## src/rtl/k005297_pgcmp.sv

```systemverilog
// k005297_pgcmp: deserialises the LSB-first page word once per ROT20 frame and runs a target-page search.
// Optional macro K005297_PGCMP_NEAR_EN adds o_PAGE_NEAR (page one frame ahead of the target).
module k005297_pgcmp #(
    parameter int PAGE_W         = 12,
    parameter int PAGE_MAX       = 2052,
    parameter int TIMEOUT_FRAMES = 2100
) (
    input  logic              i_MCLK,
    input  logic              i_RST,
    input  logic              i_CLK2M_PCEN_n,
    input  logic [19:0]       i_ROT20_n,
    input  logic              i_ABSPGCNTR_LSB,
    input  logic [PAGE_W-1:0] i_TARGET_PAGE,
    input  logic              i_SEARCH_START,
    input  logic              i_SEARCH_ABORT,
    output logic [PAGE_W-1:0] o_CUR_PAGE,
    output logic              o_PAGE_MATCH,
`ifdef K005297_PGCMP_NEAR_EN
    output logic              o_PAGE_NEAR,
`endif
    output logic              o_SEARCH_BUSY,
    output logic              o_SEARCH_TIMEOUT,
    output logic              o_SEARCH_ERR
);

    localparam int                CNT_W       = 12;
    localparam logic [PAGE_W-1:0] PAGE_MAX_W  = PAGE_W'(PAGE_MAX);
    localparam logic [CNT_W-1:0]  TIMEOUT_CNT = CNT_W'(TIMEOUT_FRAMES);

    typedef enum logic [2:0] {IDLE, ARMED, SEARCH, FOUND, TIMEOUT} state_t;

    state_t            state_q, state_d;
    logic [PAGE_W-1:0] shift_q, curPage_q, target_q, target_d;
    logic [CNT_W-1:0]  frameCnt_q, frameCnt_d, frameCntInc;
    logic              timeout_q, timeout_d, err_q, err_d, match_q, match_d;
    logic              en, wordValid, frameEnd, startGo, abortGo, targetBad, compareGo, hit;
    logic              unusedPhases;

    assign en           = ~i_CLK2M_PCEN_n;
    assign wordValid    = en & ~i_ROT20_n[PAGE_W];
    assign frameEnd     = en & ~i_ROT20_n[19];
    assign abortGo      = en & i_SEARCH_ABORT;
    assign startGo      = en & i_SEARCH_START & ~i_SEARCH_ABORT;
    assign targetBad    = i_TARGET_PAGE > PAGE_MAX_W;
    assign compareGo    = (state_q == SEARCH) & wordValid & ~abortGo & ~startGo;
    assign hit          = shift_q == target_q;
    assign frameCntInc  = frameCnt_q + CNT_W'(1);
    assign unusedPhases = &i_ROT20_n[18:PAGE_W+1];

    // Serial capture: phase k deposits bit k, the word is published on the following phase.
    always_ff @(posedge i_MCLK or posedge i_RST) begin
        if (i_RST) begin
            shift_q   <= '0;
            curPage_q <= '0;
        end else if (en) begin
            for (int k = 0; k < PAGE_W; k++) begin
                if (!i_ROT20_n[k]) shift_q[k] <= i_ABSPGCNTR_LSB;
            end
            if (wordValid) curPage_q <= shift_q;
        end
    end

    always_ff @(posedge i_MCLK or posedge i_RST) begin
        if (i_RST) state_q <= IDLE;
        else       state_q <= state_d;
    end

    // Abort beats start; start restarts from any state.
    always_comb begin
        state_d = state_q;
        if (abortGo) begin
            state_d = IDLE;
        end else if (startGo) begin
            state_d = targetBad ? IDLE : ARMED;
        end else if (en) begin
            case (state_q)
                ARMED:   if (frameEnd) state_d = SEARCH;
                SEARCH:  if (compareGo) begin
                             if (hit)                              state_d = FOUND;
                             else if (frameCntInc == TIMEOUT_CNT) state_d = TIMEOUT;
                         end
                FOUND:   state_d = IDLE;
                TIMEOUT: state_d = IDLE;
                default: state_d = state_q;
            endcase
        end
    end

    always_comb begin
        target_d   = target_q;
        frameCnt_d = frameCnt_q;
        timeout_d  = timeout_q;
        err_d      = err_q;
        match_d    = en ? 1'b0 : match_q;
        if (startGo) begin
            timeout_d  = 1'b0;
            err_d      = targetBad;
            frameCnt_d = '0;
            if (!targetBad) target_d = i_TARGET_PAGE;
        end else if (compareGo) begin
            match_d = hit;
            if (!hit) begin
                frameCnt_d = frameCntInc;
                if (frameCntInc == TIMEOUT_CNT) timeout_d = 1'b1;
            end
        end
    end

    always_ff @(posedge i_MCLK or posedge i_RST) begin
        if (i_RST) begin
            target_q   <= '0;
            frameCnt_q <= '0;
            timeout_q  <= 1'b0;
            err_q      <= 1'b0;
            match_q    <= 1'b0;
        end else begin
            target_q   <= target_d;
            frameCnt_q <= frameCnt_d;
            timeout_q  <= timeout_d;
            err_q      <= err_d;
            match_q    <= match_d;
        end
    end

    // FOUND still reads busy so busy falls one enable after the match pulse.
    always_comb begin
        o_SEARCH_BUSY = (state_q == ARMED) || (state_q == SEARCH) || (state_q == FOUND);
    end

    assign o_CUR_PAGE       = curPage_q;
    assign o_PAGE_MATCH     = match_q;
    assign o_SEARCH_TIMEOUT = timeout_q;
    assign o_SEARCH_ERR     = err_q;

`ifdef K005297_PGCMP_NEAR_EN
    // The counter steps +522 mod 2053 per frame, so "near" is the page seen one frame earlier.
    localparam int                PAGE_STEP   = 522;
    localparam logic [PAGE_W:0]   PAGE_COUNT  = (PAGE_W+1)'(PAGE_MAX + 1);
    localparam logic [PAGE_W:0]   NEAR_OFFSET = (PAGE_W+1)'(PAGE_MAX + 1 - PAGE_STEP);

    logic [PAGE_W:0]   nearSum;
    logic [PAGE_W-1:0] nearPage, nearTarget_q, nearTarget_d;
    logic              near_q, near_d;

    assign nearSum      = {1'b0, i_TARGET_PAGE} + NEAR_OFFSET;
    assign nearPage     = PAGE_W'((nearSum >= PAGE_COUNT) ? (nearSum - PAGE_COUNT) : nearSum);
    assign nearTarget_d = (startGo && !targetBad) ? nearPage : nearTarget_q;
    assign near_d       = en ? (compareGo && (shift_q == nearTarget_q)) : near_q;

    always_ff @(posedge i_MCLK or posedge i_RST) begin
        if (i_RST) begin
            nearTarget_q <= '0;
            near_q       <= 1'b0;
        end else begin
            nearTarget_q <= nearTarget_d;
            near_q       <= near_d;
        end
    end

    assign o_PAGE_NEAR = near_q;
`endif

endmodule

```

## config.mk

```make
export PLATFORM = ihp-sg13g2
export DESIGN_NAME = k005297_pgcmp
export DESIGN_NICKNAME = d
export VERILOG_FILES = /design/src/rtl/k005297_pgcmp.sv
export SDC_FILE = /design/constraint.sdc
export NUM_CORES = 1
export LEC_CHECK = 0
export ABC_AREA = 1
export BUFFER_PORTS_ARGS = -buffer_cell sg13g2_buf_1
export CORE_MARGIN = 20
export CORE_UTILIZATION = 55
export DETAILED_ROUTE_END_ITERATION = 10
export PLACE_DENSITY = 0.81
export SLEW_MARGIN = 20
export SYNTH_ARGS = -nofsm -noshare
export SYNTH_HDL_FRONTEND = slang
export SYNTH_SLANG_ARGS = --single-unit
```

## constraint.sdc

```tcl
create_clock -name i_MCLK -period 2.4 [get_ports i_MCLK]
set_input_delay 0.24 -clock i_MCLK [delete_from_list [all_inputs] [get_ports i_MCLK]]
set_output_delay 0.24 -clock i_MCLK [all_outputs]
set_load 0.005 [all_outputs]
```

==> impl_metrics.toml, run 1 <==
[status]
status = "finished clean"

[routing]
metal4_length_um = 105
drt-total-wl_mm = 8.142
routed.top_layer = "Metal4"
vias = 1935
dr.pass1.iters = 4
drc_errors = 0
via_per_inst = 5.917
antenna_left = 0
post_drt_wl_per_cell_um = 24.90
drt-metal2-wl_mm = 4.450
wl_metal3_mm = 3.586
first_iter_violations = 122

[floorplan]
io_pins = 54
fp-row-count = 23
die_w_um = 131.9
core_area_um2 = 7971
die_area_um2 = 17400
nWellTaps = 0
start_util = 0.5827
die_y_um = 131.9

[synth]
synth.distinct_cells = 22
synth_ff_type = "dfrbpq_1"
ys_ff_latch = 54
netlist_area_um2 = 4645
yosysMostFrequentCell = "dfrbpq_1"
avgSynthCellArea_um2 = 17.86
yosys.area.top_type_share = 0.5695
synth_top_cell_by_area = "dfrbpq_1"
synthTopCellsByCount = "dfrbpq_1 (54), nor2_1 (38), nand2_1 (27)"
synthesis.instances = 260
ys_seq_area_frac = 0.5695
synth_area_leaders = "dfrbpq_1 (57%), mux2_1 (9.0%), nor2_1 (5.9%)"
yosysWarnings = 1
syn_nets = 298

[clock_tree]
cts_tree = "built"
path_clk_slew_ps = 50
clockBufferDepth = 2
clock_latency_ps = 230
cts_setup_buffers = 0
cts_resized = 0
cts_buffers = 9
cts_sinks = 54
htree_levels = 3
holdBufCountCts = 0
clock-root-buffer = "buf_4"

[global_routing]
grt_usage = 0.06755
grt_overflow = 0
grt_max_degree = 9
grt_pass1_vias = 2007
antenna_found_initial = 0
grt_pass1_wl_mm = 12.83

[place]
routabilityCongestion = 0.5306
place_ws_ps = 523.0
numPortBuffers = 47
hpwl_mm = 6.389

[critical_path]
worstPathMaxFanout = 8
path_class = "in -> reg"
crit_path_end_kind = "flip-flop"
crit_chain = "buf_1, buf_1, nor2b_1, nand2_1, inv_1, nand4_1, nand2_1, buf_1, mux2_1"
cp.arrival_ps = 1750
critPathMostFrequentCell = "buf_1"
cpPeakStageDelay_ps = 250
critPathBufInv = 4
cp.required_ps = 2520
worstSetupStartpointType = "input port"
crit_family = "simple AND/OR/NAND/NOR gates"
crit_slowest_cell = "buf_1"

[timing]
final.min_clock_period_ps = 1625
finalHoldViolCount = 0
period_share = 0.6771
tightest_slew_ps = 269.0
fanout_violations = 0
fmax_mhz = 615.4
setup-tns-final_ps = 0
fin_ws_ps = 774.9
max-slew-margin-rel = 0.8927
setup-violations-final = 0
rsz0062_at_grt = "no"
finalMaxSlewViolations = 0
fin_skew_ps = 5.444

[cells_and_area]
drive_gt1_frac = 0.03976
nets = 365
area_growth_syn_to_layout_pct = 11.45
antenna_cells = 0
n_fill_cell = 392

[run]
cap_violations = 0

[power_and_ir_drop]
power.leakage_nw = 199.1
peakVddDrop_v = 0.004229
power_density_nw_per_um2 = 374.0
power.total_mw = 1.936

[min_path]
hold_class = "in -> reg"
-- path summary, 6_finish.rpt --
path                                 start             to  slack, ps  depth (start not counted)
max                         i_CLK2M_PCEN_n    target_q[9]        770                          9
min                        i_ABSPGCNTR_LSB     shift_q[1]        180                          3
max reg2reg                  frameCnt_q[1]     state_q[0]        810                          9
min reg2reg                  frameCnt_q[9]  frameCnt_q[9]        290                          2
max in group asynchronous            i_RST  o_CUR_PAGE[4]       1500                          5
min in group asynchronous            i_RST     state_q[0]        270                          2
-- flip-flops by register name, summed over array words and instances, names as in the netlist --
name	count
frameCnt_q	12
o_CUR_PAGE	12
o_PAGE_MATCH	1
o_SEARCH_ERR	1
o_SEARCH_TIMEOUT	1
shift_q	12
state_q	3
target_q	12
-- placed cells by master (no fill, tap or decap) --
| cell type | netlist | routed |
|---|---|---|
| buf_1 | 3 | 60 |
| dfrbpq_1 | 54 | 54 |
| nor2_1 | 38 | 38 |
| inv_1 | 26 | 28 |
| nand2_1 | 27 | 27 |
| mux2_1 | 23 | 23 |
| a21oi_1 | 18 | 18 |
| o21ai_1 | 15 | 15 |
| nand3_1 | 14 | 14 |
| xnor2_1 | 12 | 12 |
| buf_4 | 0 | 9 |
| nand2b_1 | 5 | 5 |
| xor2_1 | 4 | 4 |
| nor4_1 | 4 | 4 |
| nand4_1 | 3 | 3 |
| nor3_1 | 3 | 3 |
| a22oi_1 | 3 | 3 |
| nor2b_1 | 2 | 2 |
| nor3_2 | 2 | 2 |
| nand3b_1 | 1 | 1 |
| nand2_2 | 1 | 1 |
| buf_2 | 1 | 1 |
-- worst reg2reg max path: stages (launching register included) --
cell	delay [ps]
dfrbpq_1	250
nand3_1	170
nor3_2	140
nand4_1	230
nor3_2	150
xnor2_1	160
nand3_1	200
nand2_2	70
nand2_1	60
nand2_1	40
-- power breakdown --
| group | switching (mW) | total (mW) | internal (mW) |
|---|---|---|---|
| registers | 0.0552 | 1.41 | 1.36 |
| logic | 0.0927 | 0.202 | 0.109 |
| clock network | 0.182 | 0.323 | 0.141 |
| total | 0.330 | 1.94 | 1.61 |
-- per-layer routing --
metal   vias up  GRT usage
Metal1     1040          -
Metal2      863     0.1779
Metal3       32     0.1019
Metal4        0          0
Metal5        -          0
-- cell families after synthesis --
group                  synth area share
flip-flops                       0.5695
AND/OR/NAND/NOR                  0.1770
multiplexers                    0.08985
AO/OA/AOI/OAI                   0.07146
buffers and inverters           0.04219
XOR/XNOR                        0.05000
-- area by class of cell --
class	count	area (um2)	area share
inverter	26	141.5	0.02734
multi-input combinational	175	1804	0.3484
clock inverter	2	10.89	0.002103
sequential	54	2645	0.5110
timing repair buffer	61	444.5	0.08587
clock buffer	9	130.6	0.02524
-- per-stage QoR --
stage | hold slack [ps] | instance area (um2) | std cells | utilization
floorplan | 267.9 | 4645 | 260 | -
global placement | 279.5 | 5035 | 316 | 0.6317
detailed placement | 282.5 | 5035 | 316 | 0.6317
CTS | 174.3 | 5176 | 327 | 0.6494
global route | 173.2 | 5176 | 327 | 0.6494
finish | 181.8 | 5176 | 327 | 0.6494
No activity file was read; power rests on OpenSTA's default activity.
==> inputs of run 2 (changes only) <==
- ABC_AREA: 1 -> 0
- clock period: 2.4 -> 1.7 ns (I/O delays scaled with it)
==> run 2 against run 1 <==
Effect of this change:
- global-route usage down 0.053 points
- clock power rose by 42%
- die area grew 3.8%
- final area increased by 6.1%
- largest cell class unchanged
==> impl_metrics.toml, run 2 <==
[status]
status = "finished clean"

[routing]
via_per_inst = 6.031
antenna_left = 0
drt-metal2-wl_mm = 4.931
post_drt_wl_per_cell_um = 26.13
vias = 1954
dr.pass1.iters = 4
first_iter_violations = 113
wl_metal3_mm = 3.347
metal4_length_um = 187
drc_errors = 0
drt-total-wl_mm = 8.466

[power_and_ir_drop]
seqPwrFrac = 0.714
p_sw_mw = 0.5159
switching_share = 0.1785
power_density_nw_per_um2 = 526.6
peakVddDrop_v = 0.003259
p_clk_frac = 0.158
p_int_mw = 2.375
power.leakage_nw = 220.8
pwr-share-comb = 0.128

[synth]
synthesis.instances = 250
synth.distinct_cells = 25
ys_seq_area_frac = 0.5398
yosysWarnings = 1
avgSynthCellArea_um2 = 19.60
ys_ff_latch = 54
synth_top_cell_by_area = "dfrbpq_1"
synthTopCellsByCount = "dfrbpq_1 (54), mux2_1 (41), nor2_1 (29)"
yosys.area.top_type_share = 0.5398
synth_ff_type = "dfrbpq_1"
netlist_area_um2 = 4901
yosysMostFrequentCell = "dfrbpq_1"
synth_area_leaders = "dfrbpq_1 (54%), mux2_1 (15%), nor2_1 (4.3%)"
syn_nets = 288

[critical_path]
worstPathMaxFanout = 8
cpPeakStageDelay_ps = 350
crit_path_end_kind = "flip-flop"
cp.arrival_ps = 1610
crit_slowest_cell = "nand3_1"
cp.required_ps = 1820
worstSetupStartpointType = "flip-flop"
path_class = "reg -> reg"
crit_chain = "xor2_1, nor4_1, nand3_1, buf_1, nand4_1, mux2_1"

[cells_and_area]
final_util = 0.6433
drive_gt1_frac = 0.03704
final_common_cell = "buf_1"
nets = 362
antenna_cells = 0
layout_common_cells = "buf_1 (72), dfrbpq_1 (54), mux2_1 (41)"
area_growth_syn_to_layout_pct = 12.03

[floorplan]
die_y_um = 134.4
nWellTaps = 0
start_util = 0.5742
io_pins = 54
fp-row-count = 24
core_area_um2 = 8535
die_w_um = 134.4
die_area_um2 = 18060

[clock_tree]
clock_latency_ps = 230
cts_resized = 0
clockBufferDepth = 2
cts_setup_buffers = 0
cts_buffers = 9
holdBufCountCts = 0
cts_sinks = 54
htree_levels = 3
cts_tree = "built"
path_clk_slew_ps = 50
clock-root-buffer = "buf_4"

[timing]
max-slew-margin-rel = 0.8482
fanout_violations = 0
fin_ws_ps = 214.7
period_share = 0.8737
finalHoldViolCount = 0
rsz0062_at_grt = "no"
fmax_mhz = 673.3
tightest_slew_ps = 380.6
setup-violations-final = 0
final.min_clock_period_ps = 1485
finalMaxSlewViolations = 0
hold_slack_ps = 136.0
fin_skew_ps = 6.923
setup-tns-final_ps = 0

[global_routing]
grt_usage = 0.06702
grt_pass1_wl_mm = 13.31
grt_overflow = 0
grt_max_degree = 9
antenna_found_initial = 0
grt_pass1_vias = 2011

[run]
cap_violations = 0

[place]
hpwl_mm = 6.932
place_ws_ps = 229.1
numPortBuffers = 47
routabilityCongestion = 0.4862

[min_path]
hold_class = "in -> reg"
## run 2: changes by cell type in the layout (fill, tap and decap cells not counted), moves of 7 or more
cell and delta:
a21o_1 +7, o21ai_1 -10, xnor2_1 -12, mux2_1 +18
nand2_1 -25, xor2_1 +8, a21oi_1 -11, inv_1 -13
nor2_1 -9, buf_1 +12
## run 2: cells by family (layout without fill, tap and decap cells)
family | Yosys count | after routing | synth area share
compound gates | 25 | 25 | 0.05813
xor+xnor | 12 | 12 | 0.03554
buf+inv | 24 | 98 | 0.03332
flops | 54 | 54 | 0.5398
mux | 41 | 41 | 0.1518
simple gates | 94 | 94 | 0.1814
## run 2: path summary, 6_finish.rpt
check	startpoint	end	slack [ps]	depth (start not counted)
worst max-delay path	shift_q[4]	frameCnt_q[6]	210	6
worst min-delay path	i_TARGET_PAGE[7]	target_q[7]	140	2
worst max register to register	shift_q[4]	frameCnt_q[6]	210	6
worst min register to register	o_SEARCH_TIMEOUT	o_SEARCH_TIMEOUT	310	2
max in group asynchronous	i_RST	shift_q[6]	960	4
min in group asynchronous	i_RST	o_SEARCH_TIMEOUT	240	2
## run 2: layer usage
layer   vias up  track usage  part of all wire
Metal1     1084            -                 -
Metal4        0            0             0.022
Metal2      831       0.1848              0.58
Metal3       39      0.09494              0.40
Metal5        -            0                 0
## run 2: power by group through the flow
stage | combinational (mW) | clock [mW] | sequential [mW]
final | 0.370 | 0.458 | 2.06
after global placement | 0.363 | 0 | 2.08
after floorplan | 0.257 | 0 | 2.06
after detailed placement | 0.373 | 0 | 2.09
after CTS | 0.376 | 0.470 | 2.07
after global routing | 0.411 | 0.512 | 2.08
## run 2: area by class of cell
class / count / area (um2)
multi-input cells: 172 / 2092
fillers: 401 / 3045
clock buffers: 9 / 130.6
flip-flops and latches: 54 / 2645
clock inverters: 2 / 10.89
inverters: 13 / 70.76
repair buffers: 74 / 540.7
## run 2: per-stage QoR
| stage | total power [mW] | std cells | cell area (um2) |
|---|---|---|---|
| floorplan | 2.318 | 250 | 4901 |
| finish | 2.891 | 324 | 5490 |
| detailed placement | 2.464 | 313 | 5349 |
| CTS | 2.914 | 324 | 5490 |
| global placement | 2.444 | 313 | 5349 |
| global route | 3.004 | 324 | 5490 |
## run 2: worst max-delay path, delay by kind of cell (launching register included)
kind	cells	cell delay (ps)
muxes	1	160
buffers and inverters	1	220
DFF	1	200
and+or+nand+nor	3	680
xor gates and xnor gates	1	110
